## src/rtl/pht_pkg.sv

```systemverilog
// Shared branch constants for the pattern history table: index width
// default, two-bit counter encoding and the saturating update rule.
package pht_pkg;

  localparam int GHR_WIDTH_DEF = 10;
  localparam int CTR_W         = 2;
  localparam int TAKEN_BIT     = CTR_W - 1;

  localparam logic [CTR_W-1:0] CTR_INIT = 2'b01;  // weakly not-taken
  localparam logic [CTR_W-1:0] CTR_MIN  = 2'b00;
  localparam logic [CTR_W-1:0] CTR_MAX  = 2'b11;
  localparam logic [CTR_W-1:0] CTR_ONE  = 2'b01;

  typedef enum logic {
    ST_INIT = 1'b0,
    ST_RUN  = 1'b1
  } state_e;

  // Saturating two-bit counter step: only overflow/underflow is clamped.
  function automatic logic [CTR_W-1:0] ctr_sat_next(input logic [CTR_W-1:0] ctr,
                                                    input logic             taken);
    logic [CTR_W-1:0] res;
    if (taken) begin
      res = (ctr == CTR_MAX) ? CTR_MAX : (ctr + CTR_ONE);
    end else begin
      res = (ctr == CTR_MIN) ? CTR_MIN : (ctr - CTR_ONE);
    end
    return res;
  endfunction

endpackage

```

## src/rtl/pht_update_fifo.sv

```systemverilog
// Small synchronous FIFO buffering {index, taken} counter updates until the
// RAM port is free. Flush empties it in one cycle.
module pht_update_fifo
  import pht_pkg::*;
#(
  parameter int IDX_W = GHR_WIDTH_DEF,
  parameter int DEPTH = 4
) (
  input  logic             clk,
  input  logic             flush,
  input  logic             push,
  input  logic [IDX_W-1:0] push_idx,
  input  logic             push_taken,
  input  logic             pop,
  output logic [IDX_W-1:0] head_idx,
  output logic             head_taken,
  output logic             full,
  output logic             empty
);

  localparam int AW = $clog2(DEPTH);
  localparam logic [AW:0] PTR_ONE = (AW+1)'(1);

  logic [IDX_W:0] mem_q [DEPTH];
  logic [AW:0]    wr_ptr_q, wr_ptr_d;
  logic [AW:0]    rd_ptr_q, rd_ptr_d;
  logic           do_push_s;
  logic           do_pop_s;

  assign empty     = (wr_ptr_q == rd_ptr_q);
  assign full      = (wr_ptr_q[AW] != rd_ptr_q[AW]) &&
                     (wr_ptr_q[AW-1:0] == rd_ptr_q[AW-1:0]);
  assign do_push_s = push && !full && !flush;
  assign do_pop_s  = pop && !empty && !flush;

  assign head_idx   = mem_q[rd_ptr_q[AW-1:0]][IDX_W:1];
  assign head_taken = mem_q[rd_ptr_q[AW-1:0]][0];

  // Pointer next-state: flush wins over push/pop.
  always_comb begin
    wr_ptr_d = wr_ptr_q;
    rd_ptr_d = rd_ptr_q;
    if (flush) begin
      wr_ptr_d = '0;
      rd_ptr_d = '0;
    end else begin
      if (do_push_s) begin
        wr_ptr_d = wr_ptr_q + PTR_ONE;
      end else begin
        wr_ptr_d = wr_ptr_q;
      end
      if (do_pop_s) begin
        rd_ptr_d = rd_ptr_q + PTR_ONE;
      end else begin
        rd_ptr_d = rd_ptr_q;
      end
    end
  end

  // Pointer registers.
  always_ff @(posedge clk) begin
    wr_ptr_q <= wr_ptr_d;
    rd_ptr_q <= rd_ptr_d;
  end

  // Entry storage; contents are don't-care while the slot is empty.
  always_ff @(posedge clk) begin
    if (do_push_s) begin
      mem_q[wr_ptr_q[AW-1:0]] <= {push_idx, push_taken};
    end
  end

endmodule

```

## src/rtl/pht_ctrl.sv

```systemverilog
// PHT counter RAM controller: initialisation sweep after reset, then
// arbitration of the single RAM port between prediction lookups and
// queued read-modify-write counter updates.
module pht_ctrl
  import pht_pkg::*;
#(
  parameter int GHR_WIDTH   = GHR_WIDTH_DEF,
  parameter int QUEUE_DEPTH = 4
) (
  input  logic                 clk,
  input  logic                 rst,
  input  logic                 lookup_valid,
  input  logic [GHR_WIDTH-1:0] lookup_index,
  output logic                 lookup_ready,
  output logic                 pred_valid,
  output logic                 pred_taken,
  input  logic                 update_valid,
  input  logic [GHR_WIDTH-1:0] update_index,
  input  logic                 update_taken,
  output logic                 update_ready,
  output logic                 busy,
  output logic                 mem_en,
  output logic                 mem_we,
  output logic [GHR_WIDTH-1:0] mem_addr,
  output logic [CTR_W-1:0]     mem_wdata,
  input  logic [CTR_W-1:0]     mem_rdata
);

  localparam logic [GHR_WIDTH-1:0] LAST_IDX = '1;
  localparam logic [GHR_WIDTH-1:0] IDX_ONE  = {{(GHR_WIDTH-1){1'b0}}, 1'b1};

  state_e                state_q, state_d;
  logic [GHR_WIDTH-1:0]  sweep_q, sweep_d;
  logic                  ph2_valid_q, ph2_valid_d;   // RMW write owed this cycle
  logic [GHR_WIDTH-1:0]  ph2_idx_q, ph2_idx_d;
  logic                  ph2_taken_q, ph2_taken_d;
  logic                  pred_valid_q, pred_valid_d;

  logic                  q_full_s, q_empty_s, q_pop_s, q_push_s, q_flush_s;
  logic [GHR_WIDTH-1:0]  q_head_idx_s;
  logic                  q_head_taken_s;
  logic                  mem_en_s, mem_we_s, lookup_ready_s;
  logic [GHR_WIDTH-1:0]  mem_addr_s;
  logic [CTR_W-1:0]      mem_wdata_s;

  assign q_flush_s    = !rst;
  assign busy         = (state_q == ST_INIT);
  assign update_ready = rst && (state_q == ST_RUN) && !q_full_s;
  assign q_push_s     = update_valid && update_ready;

  pht_update_fifo #(
    .IDX_W (GHR_WIDTH),
    .DEPTH (QUEUE_DEPTH)
  ) u_fifo (
    .clk        (clk),
    .flush      (q_flush_s),
    .push       (q_push_s),
    .push_idx   (update_index),
    .push_taken (update_taken),
    .pop        (q_pop_s),
    .head_idx   (q_head_idx_s),
    .head_taken (q_head_taken_s),
    .full       (q_full_s),
    .empty      (q_empty_s)
  );

  // FSM next state, sweep counter and RAM port arbitration.
  always_comb begin
    state_d        = state_q;
    sweep_d        = sweep_q;
    ph2_valid_d    = 1'b0;
    ph2_idx_d      = ph2_idx_q;
    ph2_taken_d    = ph2_taken_q;
    pred_valid_d   = 1'b0;
    q_pop_s        = 1'b0;
    mem_en_s       = 1'b0;
    mem_we_s       = 1'b0;
    mem_addr_s     = '0;
    mem_wdata_s    = 2'b00;
    lookup_ready_s = 1'b0;
    case (state_q)
      ST_INIT: begin
        mem_en_s    = 1'b1;
        mem_we_s    = 1'b1;
        mem_addr_s  = sweep_q;
        mem_wdata_s = CTR_INIT;
        sweep_d     = sweep_q + IDX_ONE;
        if (sweep_q == LAST_IDX) begin
          state_d = ST_RUN;
        end else begin
          state_d = ST_INIT;
        end
      end
      ST_RUN: begin
        if (ph2_valid_q) begin
          // Phase 2: the phase-1 read data is on mem_rdata now.
          mem_en_s    = 1'b1;
          mem_we_s    = 1'b1;
          mem_addr_s  = ph2_idx_q;
          mem_wdata_s = ctr_sat_next(mem_rdata, ph2_taken_q);
        end else if (lookup_valid && !q_full_s) begin
          mem_en_s       = 1'b1;
          mem_addr_s     = lookup_index;
          lookup_ready_s = 1'b1;
          pred_valid_d   = 1'b1;
        end else if (!q_empty_s) begin
          // Phase 1: a full queue also lands here, ahead of lookups.
          mem_en_s    = 1'b1;
          mem_addr_s  = q_head_idx_s;
          q_pop_s     = 1'b1;
          ph2_valid_d = 1'b1;
          ph2_idx_d   = q_head_idx_s;
          ph2_taken_d = q_head_taken_s;
        end else begin
          mem_en_s = 1'b0;
        end
      end
      default: begin
        state_d = ST_INIT;
        sweep_d = '0;
      end
    endcase
  end

  // State registers; reset aborts any RMW and restarts the sweep.
  always_ff @(posedge clk) begin
    if (!rst) begin
      state_q      <= ST_INIT;
      sweep_q      <= '0;
      ph2_valid_q  <= 1'b0;
      ph2_idx_q    <= '0;
      ph2_taken_q  <= 1'b0;
      pred_valid_q <= 1'b0;
    end else begin
      state_q      <= state_d;
      sweep_q      <= sweep_d;
      ph2_valid_q  <= ph2_valid_d;
      ph2_idx_q    <= ph2_idx_d;
      ph2_taken_q  <= ph2_taken_d;
      pred_valid_q <= pred_valid_d;
    end
  end

  assign mem_en       = mem_en_s && rst;
  assign mem_we       = mem_we_s && rst;
  assign mem_addr     = mem_addr_s;
  assign mem_wdata    = mem_wdata_s;
  assign lookup_ready = lookup_ready_s && rst;
  assign pred_valid   = pred_valid_q;
  assign pred_taken   = pred_valid_q && mem_rdata[TAKEN_BIT];

endmodule

```

## config.mk

```make
export PLATFORM = asap7
export DESIGN_NAME = pht_ctrl
export DESIGN_NICKNAME = d
export VERILOG_FILES = /design/src/rtl/pht_pkg.sv /design/src/rtl/pht_update_fifo.sv /design/src/rtl/pht_ctrl.sv
export SDC_FILE = /design/constraint.sdc
export NUM_CORES = 1
export LEC_CHECK = 0
export BUFFER_PORTS_ARGS = -buffer_cell BUFx4_ASAP7_75t_R
export CELL_PAD_IN_SITES_DETAIL_PLACEMENT = 0
export CELL_PAD_IN_SITES_GLOBAL_PLACEMENT = 2
export CORE_MARGIN = 1.2
export CORE_UTILIZATION = 30
export CORNER = BC
export DETAILED_ROUTE_END_ITERATION = 10
export GPL_ROUTABILITY_DRIVEN = 0
export PLACE_DENSITY_LB_ADDON = 0.1
export SLEW_MARGIN = 20
export SYNTH_ARGS = -nofsm -noshare
export SYNTH_HDL_FRONTEND = slang
export SYNTH_SLANG_ARGS = --single-unit
```

## constraint.sdc

```tcl
# times in ps, capacitances in fF
create_clock -name clk -period 295 [get_ports clk]
set_input_delay 0 -clock clk [delete_from_list [all_inputs] [get_ports clk]]
set_output_delay 0 -clock clk [all_outputs]
set_load 3 [all_outputs]
```

**Word-level counts from Yosys, hierarchy flattened**

Memories as Yosys holds them, arrays and structs flattened. A register that Yosys moved wholly into a read port is not among the register bits.
Cells that the tools add are included.

- Register bits: 30
- Memory bits (writable): 44
- Input bits: 27
- Output and inout port bits: 19
- Word-level logic and storage cells: 67
- Memories kept: 1

Memories:

| memory | depth | width | rd ports | clocked after Yosys merged registers in | write ports | RTL line | text |
|---|---|---|---|---|---|---|---|
| u_fifo.mem_q | 4 | 11 | 1 | 1 | 1 | pht_update_fifo.sv:24 | `logic [IDX_W:0] mem_q [DEPTH];` |

- $add $sub $neg: 5
- Equal/unequal tests: 5
- Multiplexer cells: 27
- Bitwise operators: 4
- Reduce and logical (&&, ||, !) cells: 17

Operators by type and width:

| kind | count |
|---|---|
| $mux W10 | 3 |
| $pmux W10 S2 | 1 |
| $mux W1 | 14 |
| $logic_and A1 B1 Y1 | 13 |
| $mux W2 | 6 |
| $add A10 B1 Y10 const B | 1 |
| $eq A10 B10 Y1 const B | 1 |
| $add A3 B1 Y3 const B | 2 |
| $not A1 Y1 | 4 |
| $pmux W1 S2 | 2 |
| $pmux W2 S2 | 1 |
| $reduce_and A4 Y1 | 1 |
| $eq A3 B3 Y1 | 1 |
| $add A2 B1 Y2 const B | 1 |
| $eq A2 B2 Y1 | 1 |
| $eq A2 B2 Y1 const B | 1 |
| $logic_not A1 Y1 | 2 |
| $logic_not A2 Y1 | 1 |
| $sub A2 B1 Y2 const B | 1 |
| $ne A1 B1 Y1 | 1 |

**Depth between registers and ports, before layout**

Gate-level depths: netlist (run 1).

- Word-level depth: 11
- Mapped depth: 7
- Gate-level depth less buffers: 4

**Cells and area by module**

Synthesis (run 1) repeated with hierarchy kept, for this count alone.

- Cells, all modules: 463
- Area, all modules: 56.935 um^2

By module, submodules not included:

| module | instances | cells each | area an instance (um^2) | seq. area each (um^2) |
|---|---|---|---|---|
| pht_update_fifo | 1 | 308 | 37.427 | 15.163 |
| pht_ctrl | 1 | 155 | 19.508 | 6.998 |

**Worst setup path before layout (run 1)**

Ideal clock, no wire load.

- Kind: flip-flop to flip-flop
- From: register state_q
- To: memory u_fifo.mem_q[1][10] (netlist bit)
- Library setup time: 15.1 ps
- Arrival: 172.1 ps
- Data required time: 279.9 ps
- Path slack: 107.8 ps
- Cell stages (with the launch flop): 7
- Buffers on the path: 2
- Period minus slack after synthesis: 187.2 ps
- Path through: DFFHQNx1 -> BUFx3 -> INVx2 -> AND4x1 -> BUFx2 -> AND4x1 -> AO21x1

- Longest elaborated chain between the ends: 7

Ends and longest elaborated chain:

| item | RTL line | text |
|---|---|---|
| start, declared | pht_ctrl.sv:32 | `state_e state_q, state_d;` |
| start signal, assigned | pht_ctrl.sv:135 | `state_q <= state_d;` |
| $logic_and A1 B1 Y1 (2 in a row) | pht_ctrl.sv:48 | `assign update_ready = rst && (state_q == ST_RUN) && !q_full_s;` |
| $logic_and A1 B1 Y1 | pht_ctrl.sv:49 | `assign q_push_s = update_valid && update_ready;` |
| $logic_and A1 B1 Y1 (2 in a row) | pht_update_fifo.sv:33 | `assign do_push_s = push && !full && !flush;` |
| $mux W1 | pht_update_fifo.sv:68 | `if (do_push_s) begin` |
| $mux W1 (not written as such) | pht_update_fifo.sv:69 | `mem_q[wr_ptr_q[AW-1:0]] <= {push_idx, push_taken};` |
| end, declared | pht_update_fifo.sv:24 |  |

Every way passes these cells.

==> metrics.txt, run 1 <==
# TYPE chip_impl_metric gauge
chip_impl_info{name="worstHoldStart",value="update_index[0]"} 1
chip_impl_metric{name="finalHoldViolations",unit=""} 0
chip_impl_info{name="critPathSlowestCell",value="OA211x2"} 1
chip_impl_metric{name="critical_path_peak_fanout",unit=""} 44
chip_impl_metric{name="synth_cell_type_count",unit=""} 35
chip_impl_metric{name="antenna-diode-count",unit=""} 0
chip_impl_metric{name="synthToLayoutAreaGrowth",unit="%"} 14.9
chip_impl_metric{name="regToRegSetupSlack",unit="ps"} 71
chip_impl_metric{name="layout.core_utilization",unit="%"} 35.3
chip_impl_metric{name="clock_skew",unit="ps"} 2.91
chip_impl_metric{name="floorplan.die.width",unit="um"} 16.4
chip_impl_metric{name="filler_cells",unit=""} 918
chip_impl_metric{name="setup-violations-final",unit=""} 0
chip_impl_metric{name="yosys.area_share.simple",unit="%"} 21.7
chip_impl_metric{name="grt_pass1_wl",unit="mm"} 2.23
chip_impl_info{name="cp-end-kind",value="output port"} 1
chip_impl_metric{name="drt-pass1-iter-count",unit=""} 4
chip_impl_metric{name="port_buffers",unit=""} 45
chip_impl_metric{name="stdcell_count",unit=""} 622
chip_impl_info{name="rr_startpoint",value="u_fifo.rd_ptr_q[0]$_SDFFE_PN0P_"} 1
chip_impl_metric{name="die_area",unit="sq um"} 270
chip_impl_metric{name="detailroute.via_count",unit=""} 4442
chip_impl_metric{name="report.final.slew_viol_count",unit=""} 0
chip_impl_metric{name="pin_count_of_the_biggest_net_entering_global_routing",unit=""} 45
chip_impl_metric{name="cts_repair_resize_count",unit=""} 0
chip_impl_metric{name="worstPathRequired",unit="ps"} 295
chip_impl_metric{name="synth_compound_area_share",unit="%"} 27.5
chip_impl_metric{name="p_total",unit="uW"} 756
chip_impl_metric{name="timing.fmax",unit="GHz"} 3.75
chip_impl_metric{name="critical_path_arrival",unit="ps"} 267
chip_impl_metric{name="initial_util",unit="%"} 30.7
chip_impl_metric{name="timing.setup.tns",unit="ps"} 0
chip_impl_info{name="timing.setup.critical_path_class",value="reg2out"} 1
chip_impl_metric{name="drt-initial-drc-count",unit=""} 91
chip_impl_metric{name="cp_slowest_stage_delay",unit="ps"} 49
chip_impl_metric{name="cts_buffer_count",unit=""} 9
chip_impl_metric{name="yosys.area_share.adder",unit="%"} 0.444
chip_impl_metric{name="peakVddDrop",unit="mV"} 2.65
chip_impl_metric{name="max-clock-path-buffers",unit=""} 2
chip_impl_metric{name="detailedPlacementHpwl",unit="mm"} 1.01
chip_impl_metric{name="timing.max_cap.violations",unit=""} 0
chip_impl_metric{name="placement_rows",unit=""} 51
chip_impl_metric{name="routed_wire_length_per_instance",unit="um"} 2.39
chip_impl_metric{name="timing_worst_slew_pin_value",unit="ps"} 156
chip_impl_metric{name="remaining_drc_errors",unit=""} 0
chip_impl_metric{name="finalWorstPathRequiredPeriod",unit="ps"} 267
chip_impl_info{name="combinational_family_with_the_most_area_after_synthesis",value="compound AO/OA/AOI/OAI gates"} 1
chip_impl_metric{name="io-pin-count",unit=""} 46
chip_impl_metric{name="cts.hold.buffers_added",unit=""} 30
chip_impl_metric{name="postCtsSetupRepairBufs",unit=""} 0
chip_impl_metric{name="grt.total_usage",unit="%"} 6.79
chip_impl_metric{name="period_share",unit="%"} 90.5
chip_impl_metric{name="post_synth_xor_area_fraction",unit="%"} 1.95
chip_impl_metric{name="detail_route.vias_per_cell",unit=""} 7.14
chip_impl_metric{name="detailed_route_wire_length",unit="mm"} 1.49
chip_impl_metric{name="synth_sequential_area_ratio",unit="%"} 37.5
chip_impl_info{name="status",value="completed"} 1
chip_impl_info{name="cts-root-buf",value="BUFx4"} 1
chip_impl_info{name="hold_path_class",value="in2reg"} 1
chip_impl_metric{name="synth_cells",unit=""} 460
chip_impl_metric{name="chipHeight",unit="um"} 16.4
chip_impl_info{name="crit_path_start_kind",value="register"} 1
chip_impl_info{name="crit_path_cell_trace",value="BUFx3 -> OA211x2 -> AO21x1 -> AO221x1 -> BUFx4"} 1
chip_impl_metric{name="layout-drive-gt1-share",unit="%"} 36.9
chip_impl_metric{name="synth_nets",unit=""} 487
chip_impl_info{name="rsz0062_at_grt",value="no"} 1
chip_impl_metric{name="drt.antenna.violating_nets",unit=""} 0
chip_impl_metric{name="pwr_density_cell",unit="nW/um^2"} 11100
chip_impl_metric{name="hold_depth",unit=""} 5
chip_impl_metric{name="synthArstFlopShare",unit="%"} 0
chip_impl_metric{name="syn-mean-instance-area",unit="sq um"} 0.129
chip_impl_metric{name="clk_transition_reported_paths",unit="ps"} 18
chip_impl_metric{name="gr-total-overflow",unit=""} 0
chip_impl_metric{name="max_slew_margin",unit="%"} 51.3
chip_impl_metric{name="clkSinkCount",unit=""} 76
chip_impl_metric{name="syn_area",unit="sq um"} 59.2
chip_impl_info{name="dominantRegCellSynth",value="DFFHQNx1"} 1
chip_impl_info{name="tritoncts",value="built"} 1
chip_impl_info{name="critical_path.reg2reg.endpoint",value="u_fifo.mem_q[0][6]$_DFFE_PP_"} 1
chip_impl_metric{name="cts-htree-levels",unit=""} 3
chip_impl_metric{name="grt_pass1_vias",unit=""} 4029
chip_impl_metric{name="floorplan.core_area",unit="sq um"} 193
chip_impl_metric{name="dp_cells",unit=""} 577
chip_impl_metric{name="synth-warning-count",unit=""} 1
chip_impl_metric{name="clkLatencyLatePin",unit="ps"} 48
chip_impl_metric{name="worst_r2r_path_depth",unit=""} 4
chip_impl_metric{name="nets",unit=""} 543
chip_impl_info{name="whs_endpoint",value="u_fifo.mem_q[1][1]$_DFFE_PP_"} 1
chip_impl_metric{name="yosys_register_bits",unit=""} 76
chip_impl_metric{name="power.leakage",unit="nW"} 44.3
-- flip-flops by register name, summed over array words and instances, names as in the netlist, named ones only --
name / cells
sweep_q: 10
ph2_idx_q: 10
ph2_valid_q: 1
u_fifo.rd_ptr_q: 3
u_fifo.wr_ptr_q: 3
pred_valid: 1
u_fifo.mem_q: 44
ph2_taken_q: 1
state_q: 1
-- cell usage after synthesis (2+ instances only) --
cell type,n,share of area (%)
INVx2,2,0.20
OR3x1,21,3.1
AND4x1,38,6.6
OA21x2,15,2.6
OA211x2,25,4.9
XNOR2x2,3,0.81
BUFx3,8,1.2
OR5x1,5,0.99
INVx1,64,4.7
XOR2x2,2,0.54
AND2x2,6,0.89
MAJx2,2,0.44
AO221x1,10,2.5
DFFHQNx1,76,37
NAND2x1,21,3.1
AO31x2,10,3.9
BUFx6f,7,1.7
AOI21x1,4,0.79
AND3x1,13,1.9
AO21x2,18,3.1
OR4x1,5,0.86
AND5x1,2,0.39
OAI22x1,7,1.7
BUFx2,22,2.7
BUFx4f,2,0.39
AND3x2,2,0.34
OR2x2,4,0.59
OA31x2,2,0.74
NOR2x1,12,1.8
NAND3x1,2,0.54
XOR2x1,2,0.59
OAI21x1,8,1.6
AO21x1,38,5.6
-- critical path, delay by kind of cell (launching register included) --
kind | cells | cell delay (ps)
AOI/OAI and AO/OA | 3 | 92
buffers and inverters | 2 | 50
DFF | 1 | 36
-- layout make-up --
type | count | area, sq um | share of cell area (%)
flip-flops and latches | 76 | 22.2 | 32.6
inverters | 66 | 2.92 | 4.29
repair buffers | 84 | 7.57 | 11.1
multi-input cells | 279 | 30.5 | 44.9
well taps | 102 | 2.97 | 4.37
clock buffers | 15 | 1.84 | 2.70
-- cell families after synthesis --
logic type | Yosys count
flops | 76
fa+ha+maj | 2
buf+inv | 105
compound gates | 137
xor+xnor | 7
simple gates | 133
-- where the power goes --
group,switching [mW],internal [mW],total (mW)
Combinational,0.0270,0.0356,0.0626
Clock,0.138,0.154,0.292
Sequential,0.00494,0.397,0.402
-- layer usage --
metal	vias up	wire length (um)	global-route usage, %	share of wire [%]
M4	40	73	1.52	4.9
M5	0	38	2.10	2.6
M1	1734	-	-	-
M3	171	724	13.5	49
M2	2497	652	15.9	44
M7	-	0	0	0
M6	0	0	0	0
-- worst max path at each step --
stage | endpoint | slack [ps] | cells after the start
2_1_floorplan | u_fifo.mem_q[1][10]$_DFFE_PP_ | 108 | 6
5_1_grt | mem_addr[5] | 18 | 5
6_report | mem_addr[3] | 28 | 5
4_1_cts | mem_addr[5] | 29 | 5
3_3_place_gp | u_fifo.mem_q[1][5]$_DFFE_PP_ | 67 | 5
3_5_place_dp | u_fifo.mem_q[1][4]$_DFFE_PP_ | 70 | 5
-- through the flow --
step                      setup slack (ps)  cell area (sq um)  hold WS (ps)
after floorplan                        108               59.2        -0.454
after global placement                67.2               64.0          22.9
after detailed placement              69.6               64.0          23.4
after CTS                             28.8               68.0          4.20
after global routing                  17.5               68.0          3.30
final                                 28.0               68.0          5.88
-- cell usage in the layout, fill, tap and decap left out, types with 12 or more instances in the layout --
master / count
DFFHQNx1: 76
INVx1: 64
BUFx4: 54
AO21x1: 38
AND4x1: 38
BUFx2: 33
OA211x2: 25
OR3x1: 21
NAND2x1: 21
AO21x2: 18
OA21x2: 15
AND3x1: 13
NOR2x1: 12
(Power assumes the default switching activity.)
==> run 2: changes to the inputs <==
- CORE_MARGIN: 1.2 -> not set
==> metrics.txt, run 2 (synthesis gave the netlist of run 1 again) <==
# TYPE chip_impl_metric gauge
chip_impl_metric{name="drt.antenna.violating_nets",unit=""} 0
chip_impl_metric{name="clkSinkCount",unit=""} 76
chip_impl_info{name="crit_path_start_kind",value="register"} 1
chip_impl_metric{name="drt-pass1-iter-count",unit=""} 3
chip_impl_metric{name="power.share.switching",unit="%"} 23.2
chip_impl_metric{name="power_frac_clock",unit="%"} 39.9
chip_impl_metric{name="power.leakage",unit="nW"} 45.1
chip_impl_metric{name="nets",unit=""} 547
chip_impl_metric{name="routed_wire_length_per_instance",unit="um"} 2.34
chip_impl_metric{name="timing.max_cap.violations",unit=""} 0
chip_impl_metric{name="gr-total-overflow",unit=""} 0
chip_impl_metric{name="clk_transition_reported_paths",unit="ps"} 19
chip_impl_metric{name="period_share",unit="%"} 90.3
chip_impl_metric{name="setup-violations-final",unit=""} 0
chip_impl_metric{name="antenna-diode-count",unit=""} 0
chip_impl_info{name="cts-root-buf",value="BUFx4"} 1
chip_impl_info{name="rr_startpoint",value="u_fifo.wr_ptr_q[0]$_SDFFE_PN0P_"} 1
chip_impl_metric{name="peakVddDrop",unit="mV"} 2.10
chip_impl_metric{name="grt_pass1_vias",unit=""} 4090
chip_impl_metric{name="detailedPlacementHpwl",unit="mm"} 1.01
chip_impl_info{name="layout.cells.most_common_list",value="76 x DFFHQNx1, 64 x INVx1, 54 x BUFx4, 38 x AO21x1, 38 x AND4x1"} 1
chip_impl_metric{name="seqCellArea",unit="sq um"} 22.2
chip_impl_metric{name="remaining_drc_errors",unit=""} 0
chip_impl_metric{name="placed_cell_area",unit="sq um"} 64.4
chip_impl_metric{name="floorplan.die.width",unit="um"} 16.0
chip_impl_info{name="critical_path.reg2reg.endpoint",value="u_fifo.mem_q[1][10]$_DFFE_PP_"} 1
chip_impl_info{name="final_common_cell",value="DFFHQNx1"} 1
chip_impl_metric{name="layout-drive-gt1-share",unit="%"} 37.5
chip_impl_metric{name="internal-power",unit="uW"} 593
chip_impl_metric{name="placement_rows",unit=""} 51
chip_impl_metric{name="io-pin-count",unit=""} 46
chip_impl_info{name="worstHoldStart",value="lookup_valid"} 1
chip_impl_metric{name="grt_pass1_wl",unit="mm"} 2.25
chip_impl_metric{name="max-clock-path-buffers",unit=""} 2
chip_impl_metric{name="floorplan.core_area",unit="sq um"} 193
chip_impl_metric{name="power.share.sequential",unit="%"} 52.0
chip_impl_metric{name="combinationalPowerShare",unit="%"} 8.1
chip_impl_metric{name="net-switching-power",unit="uW"} 179
chip_impl_metric{name="timing.setup.tns",unit="ps"} 0
chip_impl_metric{name="finalHoldViolations",unit=""} 0
chip_impl_info{name="cp-end-kind",value="output port"} 1
chip_impl_metric{name="detail_route.vias_per_cell",unit=""} 6.96
chip_impl_metric{name="chipHeight",unit="um"} 16.0
chip_impl_metric{name="pwr_density_cell",unit="nW/um^2"} 11300
chip_impl_metric{name="filler_cells",unit=""} 965
chip_impl_metric{name="fin_hold_ws",unit="ps"} 4.88
chip_impl_info{name="hold_path_class",value="in2reg"} 1
chip_impl_info{name="rsz0062_at_grt",value="no"} 1
chip_impl_metric{name="pin_count_of_the_biggest_net_entering_global_routing",unit=""} 32
chip_impl_metric{name="drt-initial-drc-count",unit=""} 86
chip_impl_metric{name="cts_buffer_count",unit=""} 9
chip_impl_metric{name="cts-htree-levels",unit=""} 3
chip_impl_metric{name="postCtsSetupRepairBufs",unit=""} 0
chip_impl_metric{name="port_buffers",unit=""} 45
chip_impl_metric{name="finalWorstPathRequiredPeriod",unit="ps"} 266
chip_impl_info{name="tritoncts",value="built"} 1
chip_impl_metric{name="critical_path_peak_fanout",unit=""} 16
chip_impl_metric{name="synthToLayoutAreaGrowth",unit="%"} 15.9
chip_impl_metric{name="detailed_route_wire_length",unit="mm"} 1.47
chip_impl_metric{name="clkLatencyLatePin",unit="ps"} 49
chip_impl_metric{name="area_occupied_by_multi_input_gates",unit="sq um"} 30.5
chip_impl_metric{name="timing_worst_slew_pin_value",unit="ps"} 104
chip_impl_info{name="timing.setup.critical_path_class",value="reg2out"} 1
chip_impl_metric{name="grt.total_usage",unit="%"} 6.96
chip_impl_metric{name="report.final.slew_viol_count",unit=""} 0
chip_impl_metric{name="layout.cell_area.non_filler",unit="sq um"} 68.6
chip_impl_metric{name="timing.fmax",unit="GHz"} 3.76
chip_impl_metric{name="worst_r2r_path_depth",unit=""} 5
chip_impl_metric{name="critical_path_arrival",unit="ps"} 266
chip_impl_metric{name="die_area",unit="sq um"} 257
chip_impl_info{name="crit_path_start",value="state_q$_SDFF_PN0_"} 1
chip_impl_metric{name="regToRegSetupSlack",unit="ps"} 73
chip_impl_metric{name="hold_depth",unit=""} 5
chip_impl_metric{name="detailroute.via_count",unit=""} 4363
chip_impl_metric{name="clock_skew",unit="ps"} 3.26
chip_impl_metric{name="initial_util",unit="%"} 30.7
chip_impl_info{name="whs_endpoint",value="pred_valid$_SDFF_PN0_"} 1
chip_impl_info{name="status",value="completed"} 1
chip_impl_metric{name="largest_register_ffs",unit=""} 44
chip_impl_metric{name="worstPathRequired",unit="ps"} 295
chip_impl_metric{name="max_slew_margin",unit="%"} 67.4
[run 2: layout make-up]
class / count / area share (%)
Tap cell: 102 / 4.34
Multi-Input combinational cell: 279 / 44.5
Sequential cell: 76 / 32.3
Inverter: 66 / 4.25
Clock buffer: 14 / 2.70
Timing Repair Buffer: 88 / 11.6
Clock inverter: 2 / 0.213
[run 2: worst max-delay path, cell delays in order, from the launching register on]
cell and delay, ps:
DFFHQNx1 61, INVx2 21, AND2x2 43, AND3x2 43
AO221x1 25, BUFx4 20
[run 2: worst max-delay path by stage]
stage	slack, ps	to	depth (start not counted)
floorplan	108	u_fifo.mem_q[1][10]$_DFFE_PP_	6
global placement	69	u_fifo.mem_q[1][1]$_DFFE_PP_	5
detailed placement	71	u_fifo.mem_q[1][1]$_DFFE_PP_	5
CTS	27	mem_addr[0]	5
global route	18	mem_addr[4]	5
finish	29	mem_addr[0]	5
[run 2: repair_timing]
action | in CTS | in global routing
gates resized for setup | 0 | 0
hold buffers | 30 | 0
hold endpoints to repair | 60 | 0
[run 2: routing by layer]
metal	vias up	GRT usage, %	wire, um
M6	0	0	0
M2	2386	16.6	653
M7	-	0	0
M3	188	13.5	693
M4	45	1.38	76
M5	0	2.45	46
M1	1744	-	-
[run 2: power groups by stage]
| stage | combinational (mW) | clock (mW) | sequential (mW) |
|---|---|---|---|
| finish | 0.0629 | 0.308 | 0.401 |
| global route | 0.0659 | 0.325 | 0.401 |
| CTS | 0.0636 | 0.314 | 0.402 |
| detailed placement | 0.0547 | 0 | 0.416 |
| global placement | 0.0548 | 0 | 0.416 |
| floorplan | 0.0317 | 0 | 0.416 |
[run 2: stage by stage]
stage	power, mW	instances	util [%]	setup slack (ps)
detailed placement	0.471	581	33.4	71.1
CTS	0.779	627	35.6	27.0
global route	0.793	627	35.6	17.9
global placement	0.471	581	33.4	68.8
finish	0.772	627	35.6	28.7
floorplan	0.447	460	-	108
==> run 3: changes to the inputs <==
- RECOVER_POWER: not set -> 100
==> metrics.txt, run 3 (synthesis gave the netlist of run 1 again) <==
# TYPE chip_impl_metric gauge
chip_impl_metric{name="detailroute.via_count",unit=""} 4339
chip_impl_metric{name="regToRegSetupSlack",unit="ps"} 47
chip_impl_metric{name="clock_skew",unit="ps"} 3.26
chip_impl_info{name="critical_path.reg2reg.endpoint",value="u_fifo.mem_q[1][10]$_DFFE_PP_"} 1
chip_impl_metric{name="power.share.sequential",unit="%"} 52.0
chip_impl_metric{name="chipHeight",unit="um"} 16.0
chip_impl_metric{name="drt-pass1-iter-count",unit=""} 4
chip_impl_metric{name="floorplan.die.width",unit="um"} 16.0
chip_impl_metric{name="largest_register_ffs",unit=""} 44
chip_impl_metric{name="worst_r2r_path_depth",unit=""} 5
chip_impl_metric{name="power_frac_clock",unit="%"} 39.9
chip_impl_info{name="status",value="completed"} 1
chip_impl_metric{name="drt.antenna.violating_nets",unit=""} 0
chip_impl_info{name="hold_path_class",value="in2reg"} 1
chip_impl_metric{name="dp_cells",unit=""} 581
chip_impl_metric{name="cts-htree-levels",unit=""} 3
chip_impl_info{name="rsz0062_at_grt",value="no"} 1
chip_impl_metric{name="routed_wire_length_per_instance",unit="um"} 2.33
chip_impl_info{name="rr_startpoint",value="u_fifo.wr_ptr_q[0]$_SDFFE_PN0P_"} 1
chip_impl_metric{name="critical_path_peak_fanout",unit=""} 15
chip_impl_metric{name="clkSinkCount",unit=""} 76
chip_impl_metric{name="clk_transition_reported_paths",unit="ps"} 19
chip_impl_metric{name="max-clock-path-buffers",unit=""} 2
chip_impl_metric{name="antenna-diode-count",unit=""} 0
chip_impl_metric{name="cts_repair_resize_count",unit=""} 0
chip_impl_info{name="crit_path_start_kind",value="register"} 1
chip_impl_metric{name="area_occupied_by_multi_input_gates",unit="sq um"} 30.4
chip_impl_info{name="final_common_cell",value="DFFHQNx1"} 1
chip_impl_info{name="tritoncts",value="built"} 1
chip_impl_info{name="crit_path_cell_trace",value="XOR2x1 -> OR3x2 -> AND3x1 -> AO221x1 -> BUFx4"} 1
chip_impl_metric{name="peakVddDrop",unit="mV"} 2.09
chip_impl_metric{name="internal-power",unit="uW"} 593
chip_impl_info{name="layout.cells.most_common_list",value="76 x DFFHQNx1, 64 x INVx1, 54 x BUFx4, 38 x AO21x1, 38 x AND4x1"} 1
chip_impl_info{name="whs_endpoint",value="pred_valid$_SDFF_PN0_"} 1
chip_impl_metric{name="period_share",unit="%"} 93.9
chip_impl_metric{name="max_slew_margin",unit="%"} 67.2
chip_impl_metric{name="stdcell_count",unit=""} 627
chip_impl_metric{name="gr-total-overflow",unit=""} 0
chip_impl_info{name="cts-root-buf",value="BUFx4"} 1
chip_impl_metric{name="grt.total_usage",unit="%"} 6.96
chip_impl_info{name="timing.setup.critical_path_class",value="reg2out"} 1
chip_impl_metric{name="clkLatencyLatePin",unit="ps"} 49
chip_impl_metric{name="filler_cells",unit=""} 967
chip_impl_metric{name="drt-initial-drc-count",unit=""} 91
chip_impl_metric{name="hold_depth",unit=""} 5
chip_impl_metric{name="detailedPlacementHpwl",unit="mm"} 1.01
chip_impl_metric{name="timing.max_cap.violations",unit=""} 0
chip_impl_info{name="worstHoldStart",value="lookup_valid"} 1
chip_impl_metric{name="layout.cell_area.non_filler",unit="sq um"} 68.4
chip_impl_metric{name="report.final.slew_viol_count",unit=""} 0
chip_impl_metric{name="placement_rows",unit=""} 51
chip_impl_info{name="critical-path-top-delay-family",value="simple AND/OR/NAND/NOR gates"} 1
chip_impl_info{name="cp-end-kind",value="output port"} 1
chip_impl_metric{name="grt_pass1_vias",unit=""} 4090
chip_impl_metric{name="die_area",unit="sq um"} 257
chip_impl_metric{name="placed_cell_area",unit="sq um"} 64.4
chip_impl_metric{name="detail_route.vias_per_cell",unit=""} 6.92
chip_impl_info{name="critPathSlowestCell",value="DFFHQNx1"} 1
chip_impl_metric{name="initial_util",unit="%"} 30.7
chip_impl_metric{name="timing_worst_slew_pin_value",unit="ps"} 105
chip_impl_metric{name="finalWorstPathRequiredPeriod",unit="ps"} 277
chip_impl_metric{name="synthToLayoutAreaGrowth",unit="%"} 15.5
chip_impl_metric{name="critical_path_arrival",unit="ps"} 277
chip_impl_metric{name="seqCellArea",unit="sq um"} 22.2
chip_impl_metric{name="finalHoldViolations",unit=""} 0
chip_impl_metric{name="floorplan.core_area",unit="sq um"} 193
chip_impl_metric{name="timing.fmax",unit="GHz"} 3.61
chip_impl_metric{name="remaining_drc_errors",unit=""} 0
chip_impl_metric{name="combinationalPowerShare",unit="%"} 8.1
chip_impl_metric{name="nets",unit=""} 547
chip_impl_metric{name="worstPathRequired",unit="ps"} 295
chip_impl_metric{name="grt_pass1_wl",unit="mm"} 2.25
chip_impl_metric{name="power.share.switching",unit="%"} 23.2
chip_impl_metric{name="pwr_density_cell",unit="nW/um^2"} 11300
chip_impl_metric{name="pin_count_of_the_biggest_net_entering_global_routing",unit=""} 32
chip_impl_metric{name="timing.setup.tns",unit="ps"} 0
chip_impl_metric{name="net-switching-power",unit="uW"} 179
chip_impl_metric{name="place_worst_setup_slack",unit="ps"} 71.1
chip_impl_metric{name="io-pin-count",unit=""} 46
chip_impl_metric{name="port_buffers",unit=""} 45
chip_impl_metric{name="finalWorstSetupSlack",unit="ps"} 18.0
chip_impl_metric{name="cp_slowest_stage_delay",unit="ps"} 52
chip_impl_metric{name="cp_num_buf_inv",unit=""} 1
chip_impl_metric{name="detailed_route_wire_length",unit="mm"} 1.46
chip_impl_metric{name="power.leakage",unit="nW"} 44.9
chip_impl_metric{name="setup-violations-final",unit=""} 0
chip_impl_metric{name="cts_buffer_count",unit=""} 9
chip_impl_metric{name="layout-drive-gt1-share",unit="%"} 37.1
[run 3: cell count changes in the layout (fill, tap and decap cells not counted)]
cell,change
AND3x1,+1
BUFx2,+3
NAND3x1,+1
NAND3x2,-1
AND3x2,-1
BUFx3,-3
[run 3: worst max path at each step]
stage                                    start                       endpoint  slack [ps]  cells past startpoint
2_1_floorplan               state_q$_SDFF_PN0_  u_fifo.mem_q[1][10]$_DFFE_PP_         108                      6
3_3_place_gp   u_fifo.wr_ptr_q[0]$_SDFFE_PN0P_   u_fifo.mem_q[1][1]$_DFFE_PP_          69                      5
3_5_place_dp   u_fifo.wr_ptr_q[0]$_SDFFE_PN0P_   u_fifo.mem_q[1][1]$_DFFE_PP_          71                      5
4_1_cts                     state_q$_SDFF_PN0_                    mem_addr[0]          27                      5
5_1_grt                     state_q$_SDFF_PN0_                    mem_addr[4]           9                      5
6_report       u_fifo.rd_ptr_q[0]$_SDFFE_PN0P_                    mem_addr[0]          18                      5
[run 3: tightest hold or removal path: cells and delay by family]
family                 cells  cell delay [ps]
buffers and inverters      4               56
AND/OR/NAND/NOR            1               10
[run 3: power by group through the flow]
stage / Sequential (mW) / Clock [mW] / Combinational [mW]
2_1_floorplan: 0.416 / 0 / 0.0317
3_3_place_gp: 0.416 / 0 / 0.0548
3_5_place_dp: 0.416 / 0 / 0.0547
4_1_cts: 0.402 / 0.314 / 0.0636
5_1_grt: 0.401 / 0.325 / 0.0659
6_report: 0.401 / 0.308 / 0.0628
[run 3: layer usage]
metal | global-route usage, % | wire (um) | up-vias
M7 | 0 | 0 | -
M2 | 16.6 | 646 | 2367
M1 | - | - | 1745
M6 | 0 | 0 | 0
M4 | 1.38 | 77 | 47
M3 | 13.5 | 694 | 180
M5 | 2.45 | 44 | 0
[run 3: layout make-up]
cell class	count	share of cell area, %
Clock buffer	14	2.71
Clock inverter	2	0.213
Inverter	66	4.27
Multi-Input combinational cell	279	44.4
Sequential cell	76	32.4
Tap cell	102	4.35
Timing Repair Buffer	88	11.6
[run 3: stage by stage]
step / hold slack (ps) / utilization, % / power [mW]
2_1_floorplan: -0.454 / - / 0.447
5_1_grt: 4.35 / 35.5 / 0.793
4_1_cts: 3.65 / 35.6 / 0.779
3_3_place_gp: 22.6 / 33.4 / 0.471
3_5_place_dp: 22.8 / 33.4 / 0.471
6_report: 4.52 / 35.5 / 0.772
[run 3: what timing repair did]
action	4_1_cts	5_1_grt
endpoints found under the hold margin	60	0
setup buffers	0	0
hold buffers	30	0
